### src/rtl/btn_event_pkg.sv
// Shared definitions for the button event generator: channel FSM state
// encoding, counter width, channel count and a parameter range helper.
package btn_event_pkg;

  // Number of independent button channels.
  localparam int NUM_BTN = 4;

  // Width of each channel's hold counter. It is wide enough for a full
  // LONG_CYC or REPEAT_CYC period.
  localparam int CNT_W = 27;

  // Channel FSM states. REPEAT is only entered in builds with auto-repeat.
  typedef enum logic [1:0] {
    IDLE    = 2'd0,
    PRESSED = 2'd1,
    LONG    = 2'd2,
    REPEAT  = 2'd3
  } btn_state_t;

  // True when a cycle-count parameter is usable by the hold counter:
  // at least 2 cycles and no more than the counter can represent.
  function automatic logic cyc_in_range(input int cyc);
    return (cyc >= 2) && (cyc <= ((1 << CNT_W) - 1));
  endfunction

endpackage

### src/rtl/btn_event_chan.sv
// Single button channel: edge detection, hold counter and the
// IDLE / PRESSED / LONG / REPEAT state machine. All event outputs are
// registered one-cycle pulses, and held_o is a registered level.
// Auto-repeat is built only when macro BTN_REPEAT_EN is defined.
// Without it, the channel stays in LONG until release and repeat_o is 0.
//
// Event timing, where N is the edge that first samples the button high:
//   press_o   high in the cycle right after edge N
//   long_o    LONG_CYC cycles after press_o
//   repeat_o  every REPEAT_CYC cycles after long_o
//   release_o one cycle after the edge that samples the button low
// A release always wins over a long or repeat threshold in the same cycle.
import btn_event_pkg::*;

module btn_event_chan #(
  parameter int LONG_CYC   = 100_000_000,
  parameter int REPEAT_CYC = 20_000_000
) (
  input  logic       clk,
  input  logic       rst,
  input  logic       btn_in,
  output logic       press_o,
  output logic       release_o,
  output logic       long_o,
  output logic       repeat_o,
  output logic       held_o,
  output btn_state_t state_o
);

  // Reject parameter values the hold counter cannot represent.
  if (!cyc_in_range(LONG_CYC)) begin : g_bad_long_cyc
    $error("btn_event_chan: LONG_CYC out of range 2..2^27-1");
  end
  if (!cyc_in_range(REPEAT_CYC)) begin : g_bad_repeat_cyc
    $error("btn_event_chan: REPEAT_CYC out of range 2..2^27-1");
  end

  // Terminal counts. The counter is cleared on the threshold edge, so it
  // runs from 0 up to PERIOD-1.
  localparam logic [CNT_W-1:0] LONG_LAST = CNT_W'(LONG_CYC - 1);
`ifdef BTN_REPEAT_EN
  localparam logic [CNT_W-1:0] REP_LAST  = CNT_W'(REPEAT_CYC - 1);
`endif

  btn_state_t       state;
  btn_state_t       state_nx;
  logic             btn_q;
  logic [CNT_W-1:0] cnt;
  logic [CNT_W-1:0] cnt_nx;

  logic rise;
  logic long_hit;
`ifdef BTN_REPEAT_EN
  logic rep_hit;
`endif

  logic press_d;
  logic release_d;
  logic long_d;
  logic repeat_d;
  logic held_d;

  assign rise     = btn_in & ~btn_q;
  assign long_hit = (cnt == LONG_LAST);
`ifdef BTN_REPEAT_EN
  assign rep_hit  = (cnt == REP_LAST);
`endif

  assign state_o = state;

  // State register.
  always_ff @(posedge clk) begin
    if (rst) begin
      state <= IDLE;
    end else begin
      state <= state_nx;
    end
  end

  // Next-state logic. A low button always returns to IDLE first.
  always_comb begin
    state_nx = state;
    case (state)
      IDLE: begin
        if (rise) state_nx = PRESSED;
      end
      PRESSED: begin
        if (!btn_in)       state_nx = IDLE;
        else if (long_hit) state_nx = LONG;
      end
      LONG: begin
        if (!btn_in)       state_nx = IDLE;
`ifdef BTN_REPEAT_EN
        else if (rep_hit)  state_nx = REPEAT;
`endif
      end
`ifdef BTN_REPEAT_EN
      REPEAT: begin
        if (!btn_in)       state_nx = IDLE;
      end
`endif
      default: state_nx = IDLE;
    endcase
  end

  // Output and counter decode. These values are registered below.
  always_comb begin
    press_d   = (state == IDLE) & rise;
    release_d = (state != IDLE) & ~btn_in;
    long_d    = (state == PRESSED) & btn_in & long_hit;
`ifdef BTN_REPEAT_EN
    repeat_d  = ((state == LONG) | (state == REPEAT)) & btn_in & rep_hit;
`else
    repeat_d  = 1'b0;
`endif
    held_d    = (state_nx != IDLE);

    // The counter restarts on a new press, a release and every threshold
    // hit, so it never wraps.
    if ((state == IDLE) || !btn_in || long_d || repeat_d) begin
      cnt_nx = '0;
`ifdef BTN_REPEAT_EN
    end else begin
      cnt_nx = cnt + CNT_W'(1);
    end
`else
    end else if (state == PRESSED) begin
      cnt_nx = cnt + CNT_W'(1);
    end else begin
      // LONG with no auto-repeat: nothing left to time, so hold at 0.
      cnt_nx = '0;
    end
`endif
  end

  // Button history, hold counter and registered event outputs. The button
  // history tracks the input during reset, so a button held through reset
  // must be released before it can produce a press.
  always_ff @(posedge clk) begin
    btn_q <= btn_in;
    if (rst) begin
      cnt       <= '0;
      press_o   <= 1'b0;
      release_o <= 1'b0;
      long_o    <= 1'b0;
      held_o    <= 1'b0;
    end else begin
      cnt       <= cnt_nx;
      press_o   <= press_d;
      release_o <= release_d;
      long_o    <= long_d;
      held_o    <= held_d;
    end
  end

`ifdef BTN_REPEAT_EN
  // Auto-repeat pulse register.
  always_ff @(posedge clk) begin
    if (rst) begin
      repeat_o <= 1'b0;
    end else begin
      repeat_o <= repeat_d;
    end
  end
`else
  assign repeat_o = repeat_d;
`endif

endmodule

### src/rtl/btn_event_gen.sv
// Button event generator: turns NUM_BTN debounced button levels into press,
// release, long-press and auto-repeat pulses plus a held level per button.
// Each button has its own btn_event_chan, and the channels share no logic.
// Auto-repeat is enabled by defining macro BTN_REPEAT_EN.
// dbg_state_o exposes every channel's FSM state: channel i uses bits
// [2*i+1:2*i], encoded as btn_state_t.
import btn_event_pkg::*;

module btn_event_gen #(
  parameter int LONG_CYC   = 100_000_000,
  parameter int REPEAT_CYC = 20_000_000
) (
  input  logic                 clk,
  input  logic                 rst,
  input  logic [NUM_BTN-1:0]   btn_in,
  output logic [NUM_BTN-1:0]   press_o,
  output logic [NUM_BTN-1:0]   release_o,
  output logic [NUM_BTN-1:0]   long_o,
  output logic [NUM_BTN-1:0]   repeat_o,
  output logic [NUM_BTN-1:0]   held_o,
  output logic [2*NUM_BTN-1:0] dbg_state_o
);

  // One independent channel per button.
  for (genvar i = 0; i < NUM_BTN; i++) begin : g_chan
    btn_state_t chan_state;

    btn_event_chan #(
      .LONG_CYC   (LONG_CYC),
      .REPEAT_CYC (REPEAT_CYC)
    ) u_chan (
      .clk       (clk),
      .rst       (rst),
      .btn_in    (btn_in[i]),
      .press_o   (press_o[i]),
      .release_o (release_o[i]),
      .long_o    (long_o[i]),
      .repeat_o  (repeat_o[i]),
      .held_o    (held_o[i]),
      .state_o   (chan_state)
    );

    assign dbg_state_o[2*i +: 2] = chan_state;
  end

endmodule

### config.mk
export PLATFORM = ihp-sg13g2
export DESIGN_NAME = btn_event_gen
export DESIGN_NICKNAME = d
export VERILOG_FILES = /design/src/rtl/btn_event_pkg.sv /design/src/rtl/btn_event_chan.sv /design/src/rtl/btn_event_gen.sv
export SDC_FILE = /design/constraint.sdc
export NUM_CORES = 1
export LEC_CHECK = 0
export ABC_AREA = 1
export BUFFER_PORTS_ARGS = -buffer_cell sg13g2_buf_2
export CAP_MARGIN = 20
export CORE_MARGIN = 20
export CORE_UTILIZATION = 45
export CTS_CLUSTER_DIAMETER = 150
export CTS_CLUSTER_SIZE = 4
export DETAILED_ROUTE_END_ITERATION = 6
export GPL_TIMING_DRIVEN = 0
export PLACE_DENSITY_LB_ADDON = 0.1
export SLEW_MARGIN = 20
export SYNTH_ARGS = -nofsm -noshare
export SYNTH_HDL_FRONTEND = slang
export SYNTH_SLANG_ARGS = --single-unit
### constraint.sdc
create_clock -name clk -period 2.8 [get_ports clk]
set_clock_uncertainty 0.15 [all_clocks]
set_input_delay 0 -clock clk [delete_from_list [all_inputs] [get_ports clk]]
set_output_delay 0 -clock clk [all_outputs]
set_load 0.01 [all_outputs]
* After elaboration in Yosys (flattened, before gate mapping)
Cells that the tools add are included.
** Storage, ports and cells
- Word-level logic and storage cells :: 124
- Input port bits :: 6
- Register bits :: 136
- Output and inout bits :: 28
** Cells by class
- Equal/unequal tests :: 12
- Mux-type cells :: 20
- Reduce and logical (&&, ||, !) cells :: 28
- Bitwise logic cells :: 32
- $add $sub $neg :: 4
** Operators with widths (count)
- $add A27 B1 Y27 const B :: 4
- $eq A27 B27 Y1 const B :: 4
- $mux W2 :: 16
- $pmux W2 S3 :: 4
- $and A1 B1 Y1 :: 20
- $reduce_bool A2 Y1 :: 8
- $not A1 Y1 :: 12
- $reduce_or A3 Y1 :: 4
- $eq A2 B1 Y1 const B :: 4
- $eq A2 B2 Y1 const B :: 4
- $logic_not A2 Y1 :: 4
- $logic_or A1 B1 Y1 :: 8
- $logic_not A1 Y1 :: 4

* Depth between registers and ports, before layout
Gate-level depths: netlist of run 1.
- Word-level depth :: 5
- Depth in mapped cells :: 22
- Depth with buffers taken out :: 22

* Hierarchy
From an unflattened synthesis of run 1, not the netlist that was laid out.
** Unflattened totals
- Cell total of the unflattened synthesis :: 684
- Area, all modules :: 11067.8 µm²
** By module, submodules not included
- btn_event_chan :: seq. area each 1665.6 µm², cells each 171, times used 4, area each 2767.0 µm²

* Worst setup path after synthesis of run 1
No wires, ideal clock.
- Path type :: register -> register
- Start point :: reg g_chan[0].u_chan.cnt[0]
- End point :: reg g_chan[0].u_chan.cnt[26]
- Library setup time :: 0.119 ns
- Setup slack :: 0.737 ns
- Data required time :: 2.531 ns
- Stages on the path, launching flop included :: 14
- Buffers on the path :: 0
- Clock period less this slack :: 2.063 ns
- Arrival time :: 1.794 ns
- Path through :: dfrbpq_1 > nand2_2 > nor3_2 > nand4_1 > nor3_2 > nand4_1 > nor3_2 > nand3_1 > nor3_2 > nand3_1 > nor3_2 > nand2_2 > nand2b_2 > nor2b_2
** On the way
- Longest elaborated chain between the ends :: 4
- Elaborated cells on any way between the ends :: 5
- Classes of those cells :: add/sub (1); eq/ne (1); bitwise (1); reduce/logical (2)
** Ends and longest elaborated chain
- from (decl) :: line btn_event_chan.sv:48 : logic [CNT_W-1:0] cnt;
- from (signal assigned) :: line btn_event_chan.sv:148 : cnt <= cnt_nx;
- parallel branches: the longest is 4 deep, another holds $add A27 B1 Y27
Parallel ways; which one is timed is not known.
A chain may end at the register's enable or synchronous reset.

* Worst setup path after layout of run 1
- Start point :: reg g_chan[3].u_chan.cnt[0]
- End point :: reg g_chan[3].u_chan.cnt[26]
** On the way
- Longest elaborated chain between the ends :: 4
- Elaborated cells on any way between the ends :: 5
- Classes of those cells :: add/sub (1); eq/ne (1); bitwise (1); reduce/logical (2)
** Ends and longest elaborated chain (line)
- from (decl) :: btn_event_chan.sv:48
- from (signal assigned) :: btn_event_chan.sv:148
- parallel branches: the longest is 4 deep, another holds $add A27 B1 Y27
Parallel ways; which one is timed is not known.

==> results by group, run 1 <==
Outcome
  – Status: finished with violations
  – Failing checks: fanout limit

STA
  – Setup slack after layout: about 0.33 ns
  – Maximum clock rate: between 400 and 500 MHz
  – TNS Setup: 0 ns
  – Min Hold Slack: 0.0448 ns
  – Period utilisation layout: between 80% and 90%
  – Final setup fails: 0
  – Max-fanout violation count: 1
  – Worst-Margin Slew: 0.327 ns
  – Final Hold Fails: 0
  – Slew Limit Headroom: 87.0%
  – Max Slew Vio Count: 0
  – RSZ-0062 raised after global routing: no
  – Post-route minimum period: 2.47 ns

Synthesis
  – Number of synthesis warnings: 1
  – Post-synthesis register bit count: 136
  – Seq/Total Area, Yosys: about 59%
  – Largest cells by area after synthesis: dfrbpq_1 (59%), nor2_1 (8.6%), nor3_1 (8.2%), inv_1 (5.0%), nand2_1 (3.4%)
  – Synth Area per Inst: about 16 um2
  – Mapped cell area: around 11000 um2
  – Post-synth top area cell: dfrbpq_1
  – Share of Yosys cell area claimed by the top area cell type: around three fifths
  – Post-Syn Instances: slightly below 700
  – Synth cell types: 25

Critical path
  – Top Family by Delay on Critical Path: simple AND/OR/NAND/NOR gates
  – CP most frequent cell: nor3_2
  – CP max stage delay: about 0.28 ns
  – CP endpoint kind: register
  – Cells along the critical path: nand2_2 > nor3_2 > nand4_1 > nor3_2 > nand4_1 > nor3_2 > nand3_1 > nor3_2 > nand3_1 > nor3_2 > nand2_2 > nand2_2 > nor2b_2
  – Worst EP required: 2.90 ns
  – WS Path Type: reg -> reg
  – Worst path slowest cell: nand3_1
  – Reg-to-reg slack, setup: 0.33 ns
  – Arrival @ worst endpoint: 2.56 ns
  – Crit start category: register
  – Crit Path Max Fanout: 5
  – CP bufs+invs: 0

Die
  – Die area: 39100 um2
  – Die width: 198 um
  – Tap cells: 0
  – Placeable Area: about 24000 um2
  – I/O pin count: 34
  – Starting Density: between 40% and 50%
  – Rows: 41
  – DIE HEIGHT: between 150 and 200 um

Routing
  – WL final: about 17000 um
  – Metal3 WL post-DR: 6620 um
  – Metal4 Wirelength: about 230 um
  – Via density: between 5 and 6
  – Metal2 WL: between 9000 and 10000 um
  – Routed Antenna Nets: 0
  – Remaining DRCs: 0
  – DR iter-0 viols: slightly below 200
  – First-pass DRT Iterations: 4
  – Vias: 4732
  – WL/cell: 17.9 um

Placed design
  – Dpl ws: 0.321 ns
  – Port Buffers: 29
  – GPL Wtd Cong: 0.478
  – DP Wirelength: ~12000 um

Finish
  – Fin util: between 50% and 60%
  – Fillcell total: approximately 1.3k
  – Nets: 932
  – Commonest non-fill, non-tap cells in the layout: dfrbpq_1 (136), tiehi (136), nor2_1 (132), inv_1 (111), nor3_1 (101)
  – # diodes: 0
  – Area growth, synth to finish: 27.0%
  – Layout cell share with drive strength beyond 1: between 10% and 20%

Clock tree
  – Clock Sinks: roughly 140
  – Clock Latency Late Sink: 0.37 ns
  – Clk buf depth: 3
  – CTS clk-pin slew, worst paths: approximately 0.020 ns
  – Root Driver: buf_8
  – Clock H-tree levels: 5
  – TritonCTS Buffers: 49
  – PostCTS Resize Cnt: 0
  – CTS tree: built

GRT
  – GRT Util Overall: 6.04%
  – Largest net degree at the start of global routing: 17
  – Initial antenna violation count: 0
  – Number of global-route vias before repair: 4863
  – GRT overflow: 0
  – First-pass GRT wire length: about 28000 um

Flow run
  – MaxCap Viol Count: 0

Pwr
  – Worst VDD drop: roughly 14000 uV
  – Leakage power: slightly above 700 nW
  – PD cells: around 360 nW/um2

Min path
  – Worst hold path type: in -> reg
## kinds of logic (layout without fill, tap and decap cells)
logic type	after synthesis	count (layout)	synth area share [%]
other	2	140	0.130
buffers and inverters	132	236	6.89
AOI/OAI and AO/OA	18	18	1.46
and+or+nand+nor	401	401	31.9
DFF	136	136	59.5
xor gates and xnor gates	1	1	0.130
## what timing repair did
action	4_1_cts	5_1_grt
hold endpoints to repair	52	0
hold buffers	9	0
setup buffers	0	0
## state kept, by name, indices dropped and copies added (netlist names)
signal and count:
g_chan.u_chan.state_o 8, g_chan.u_chan.long_o 4, g_chan.u_chan.release_o 4, g_chan.u_chan.btn_q 4, g_chan.u_chan.press_o 4, g_chan.u_chan.held_o 4
g_chan.u_chan.cnt 108
## final timing paths
check,to,cells after the start,from
worst max-delay path,g_chan[3].u_chan.cnt[26],13,g_chan[3].u_chan.cnt[0]
worst min register to register,g_chan[1].u_chan.cnt[0],1,g_chan[1].u_chan.cnt[0]
worst min-delay path,g_chan[1].u_chan.release_o,3,btn_in[1]
worst max register to register,g_chan[3].u_chan.cnt[26],13,g_chan[3].u_chan.cnt[0]
## worst reg2reg max path, delay by kind of cell (launching register included)
family,cells,stage delay [ns]
AND/OR/NAND/NOR,13,1.99
flip-flops,1,0.20
## power breakdown
part	internal, W	switching (W)
sequential	0.00265	0.00000328
clock	0.00170	0.000698
combinational	0.0000241	0.0000481
## layer usage
metal | vias to the layer above | track usage, % | share of wire (%)
Metal5 | - | 0 | 0
Metal4 | 0 | 0 | 1.4
Metal3 | 65 | 8.91 | 40
Metal2 | 2005 | 16.1 | 59
Metal1 | 2662 | - | -
## area by class of cell
cell class | instances | area, um2 | share of cell area, %
Timing Repair Buffer | 47 | 475 | 3.34
Tie cell | 140 | 1020 | 7.14
Sequential cell | 136 | 6660 | 46.8
Inverter | 103 | 561 | 3.94
Multi-Input combinational cell | 420 | 3750 | 26.4
Buffer | 29 | 210 | 1.48
Clock inverter | 8 | 43.5 | 0.306
Clock buffer | 49 | 1500 | 10.6
## metrics by stage
stage	power [W]	cell area, um2	cells
6_report	0.00512	14200	932
5_1_grt	0.00527	14200	932
4_1_cts	0.00516	14200	932
3_5_place_dp	0.00273	12500	866
3_3_place_gp	0.00273	12500	857
2_1_floorplan	0.00271	12200	828
## synth_stat cells
library cell and instances:
xor2_1 1, nor3_1 101, tiehi 1, nor4_2 1, buf_1 29, nor2b_1 14
nor2_2 4, nand2_1 52, nand4_1 22, nor2b_2 12, nand2_2 8, inv_1 103
and3_1 1, o21ai_1 9, nand3_1 16, nor4_1 12, nand2b_1 3, and2_1 2
nor2_1 132, nor3_2 13, tielo 1, a21oi_1 9, dfrbpq_1 136, nand3b_1 7
nand2b_2 1
(Power assumes the default switching activity.)
==> inputs of run 2 (changes only) <==
--- a/config.mk
+++ b/config.mk
@@ -6,8 +6,9 @@
 export NUM_CORES = 1
 export LEC_CHECK = 0
 export ABC_AREA = 1
-export BUFFER_PORTS_ARGS = -buffer_cell sg13g2_buf_2
+export BUFFER_PORTS_ARGS = -buffer_cell sg13g2_buf_4
 export CAP_MARGIN = 20
+export CORE_ASPECT_RATIO = 1.25
 export CORE_MARGIN = 20
 export CORE_UTILIZATION = 45
 export CTS_CLUSTER_DIAMETER = 150
==> run 2 against run 1 <==
The run still ends with fanout limit unresolved. Non-clock buffer count grew 2. Die area grew 0.20%. Register-to-register slack is essentially flat. Global-route usage is essentially flat. Largest cell class unchanged. Critical path depth is the same. Via count grew 1.4%.
==> results by group, run 2 (synthesis gave the netlist of run 1 again) <==
Die
  – Rows: 45 (was 41)
  – I/O pin count: 34 (unchanged)
  – Placeable Area: 23900 um2 (was 24400 um2)
  – Die area: 39200 um2 (was 39100 um2)
  – Starting Density: 46.8% (was 45.9%)
  – Die width: 181 um (was 198 um)
  – Tap cells: 0 (unchanged)
  – DIE HEIGHT: 216 um (was 198 um)

Pwr
  – PD cells: 355 nW/um2 (was 360 nW/um2)
  – Worst VDD drop: 2940 uV (was 13700 uV)
  – Leakage power: 675 nW (was 707 nW)

Clock tree
  – Clock Sinks: 136 (unchanged)
  – Root Driver: buf_8 (unchanged)
  – Clock Latency Late Sink: 0.36 ns (was 0.37 ns)
  – Clock H-tree levels: 5 (unchanged)
  – Clk buf depth: 3 (unchanged)
  – CTS clk-pin slew, worst paths: 0.02 ns (about the same)
  – TritonCTS Buffers: 49 (unchanged)
  – PostCTS Resize Cnt: 0 (unchanged)
  – CTS tree: built (unchanged)

STA
  – Max Slew Vio Count: 0 (unchanged)
  – Post-route minimum period: 2.47 ns (about the same)
  – Final Hold Fails: 0 (unchanged)
  – Final setup fails: 0 (unchanged)
  – Maximum clock rate: 404 MHz (was 405 MHz)
  – Min Hold Slack: 0.0237 ns (was 0.0448 ns)
  – Max-fanout violation count: 1 (unchanged)
  – TNS Setup: 0 ns (unchanged)
  – Worst-Margin Slew: 0.298 ns (was 0.327 ns)
  – Slew Limit Headroom: 88.1% (was 87.0%)
  – RSZ-0062 raised after global routing: no (unchanged)
  – Period utilisation layout: 88.3% (was 88.2%)

Min path
  – Worst hold path type: in -> reg (unchanged)
  – Hold EP: g_chan[2].u_chan.release_o (was g_chan[1].u_chan.release_o)
  – Min-delay src: btn_in[2] (was btn_in[1])
  – Hold Path Depth: 3 (unchanged)

Critical path
  – Reg-to-reg slack, setup: 0.33 ns (about the same)
  – Cells along the critical path: nand2_2 > nor3_2 > nand4_1 > nor3_2 > nand4_1 > nor3_2 > nand3_1 > nor3_2 > nand3_1 > nor3_2 > nand2_2 > nand2b_2 > nor2b_2 (was nand2_2 > nor3_2 > nand4_1 > nor3_2 > nand4_1 > nor3_2 > nand3_1 > nor3_2 > nand3_1 > nor3_2 > nand2_2 > nand2_2 > nor2b_2)
  – Arrival @ worst endpoint: 2.56 ns (about the same)
  – R2R Path Start: g_chan[0].u_chan.cnt[0] (was g_chan[3].u_chan.cnt[0])
  – Crit start category: register (unchanged)
  – CP most frequent cell: nor3_2 (unchanged)
  – RR Endpoint: g_chan[0].u_chan.cnt[26] (was g_chan[3].u_chan.cnt[26])
  – WS Path Type: reg -> reg (unchanged)
  – Crit Path Max Fanout: 5 (unchanged)
  – Worst EP required: 2.89 ns (was 2.90 ns)
  – Worst r2r path cells: 13 (unchanged)
  – Worst path slowest cell: nand3_1 (unchanged)
  – CP max stage delay: 0.26 ns (was 0.28 ns)
  – CP endpoint kind: register (unchanged)

GRT
  – GRT Util Overall: 6.08% (was 6.04%)
  – Number of global-route vias before repair: 4831 (was 4863)
  – Largest net degree at the start of global routing: 17 (unchanged)
  – First-pass GRT wire length: 28600 um (was 28200 um)
  – Initial antenna violation count: 0 (unchanged)
  – GRT overflow: 0 (unchanged)

Placed design
  – Post-DP Area: 12700 um2 (was 12500 um2)
  – GPL Wtd Cong: 0.511 (was 0.478)
  – DP Wirelength: 12800 um (was 12200 um)
  – Port Buffers: 29 (unchanged)

Outcome
  – Failing checks: fanout limit (unchanged)
  – Status: finished with violations (unchanged)

Finish
  – Largest Register: g_chan.u_chan.cnt (unchanged)
  – Commonest non-fill, non-tap cells in the layout: dfrbpq_1 (136), tiehi (136), nor2_1 (132), inv_1 (111), nor3_1 (101) (unchanged)
  – Multi-input logic area: 3750 um2 (unchanged)
  – Cell area after layout: 14400 um2 (was 14200 um2)
  – Storage element area: 6660 um2 (unchanged)
  – Fillcell total: 1252 (was 1322)
  – Max reg flops: 108 (unchanged)
  – Fin util: 60.2% (was 58.3%)
  – Nets: 934 (was 932)
  – # diodes: 0 (unchanged)
  – Area growth, synth to finish: 28.6% (was 27.0%)
  – Layout cell share with drive strength beyond 1: 12.6% (about the same)

Routing
  – Routed Antenna Nets: 0 (unchanged)
  – WL final: 17000 um (was 16700 um)
  – Remaining DRCs: 0 (unchanged)
  – Via density: 5.14 (was 5.08)
  – WL/cell: 18.1 um (was 17.9 um)
  – First-pass DRT Iterations: 4 (unchanged)
  – Vias: 4797 (was 4732)
  – DR iter-0 viols: 168 (was 195)

Flow run
  – MaxCap Viol Count: 0 (unchanged)
==> run 2: layout make-up <==
class	instances	area share, %
buffer	29	1.46
tie	140	7.05
clock inverter	8	0.302
clock buffer	49	10.4
multi-input combinational	420	26.0
timing repair buffer	49	4.57
sequential	136	46.2
inverter	103	3.89
==> run 2: per-layer routing <==
metal	GRT usage, %	vias up	wire length (um)
Metal4	0.0566	0	367
Metal2	16.8	2047	9990
Metal5	0	-	0
Metal1	-	2682	-
Metal3	8.42	68	6590
==> run 2: worst max-delay path by stage <==
stage	start	endpoint	slack (ns)	cells past startpoint
final	g_chan[0].u_chan.cnt[0]	g_chan[0].u_chan.cnt[26]	0.33	13
after global placement	g_chan[3].u_chan.cnt[0]	g_chan[3].u_chan.cnt[26]	0.40	13
after floorplan	g_chan[0].u_chan.cnt[0]	g_chan[0].u_chan.cnt[26]	0.74	13
after global routing	g_chan[0].u_chan.cnt[0]	g_chan[0].u_chan.cnt[26]	0.008	13
after CTS	g_chan[3].u_chan.cnt[0]	g_chan[3].u_chan.cnt[26]	0.22	13
after detailed placement	g_chan[3].u_chan.cnt[0]	g_chan[3].u_chan.cnt[26]	0.26	13
==> run 2: critical path: cells and delay by family (launching register included) <==
| kind | cells | cell delay (ns) |
|---|---|---|
| DFF | 1 | 0.20 |
| and+or+nand+nor | 13 | 2.00 |
==> run 2: repair_timing <==
| item | CTS | global route |
|---|---|---|
| hold buffers | 10 | 0 |
| setup buffers | 0 | 1 |
| endpoints found under the hold margin | 53 | 0 |
| setup endpoints to repair | 0 | 1 |
==> run 2: where the power goes <==
group | total, W | internal (W) | switching (W)
clock | 0.00239 | 0.00170 | 0.000687
combinational | 0.0000802 | 0.0000304 | 0.0000497
sequential | 0.00265 | 0.00265 | 0.00000363
==> run 2: stage by stage <==
step | cells | setup slack (ns) | power, W
floorplan | 828 | 0.737 | 0.00271
global placement | 857 | 0.400 | 0.00274
detailed placement | 866 | 0.262 | 0.00274
CTS | 933 | 0.221 | 0.00515
global route | 934 | 0.00836 | 0.00526
finish | 934 | 0.327 | 0.00512
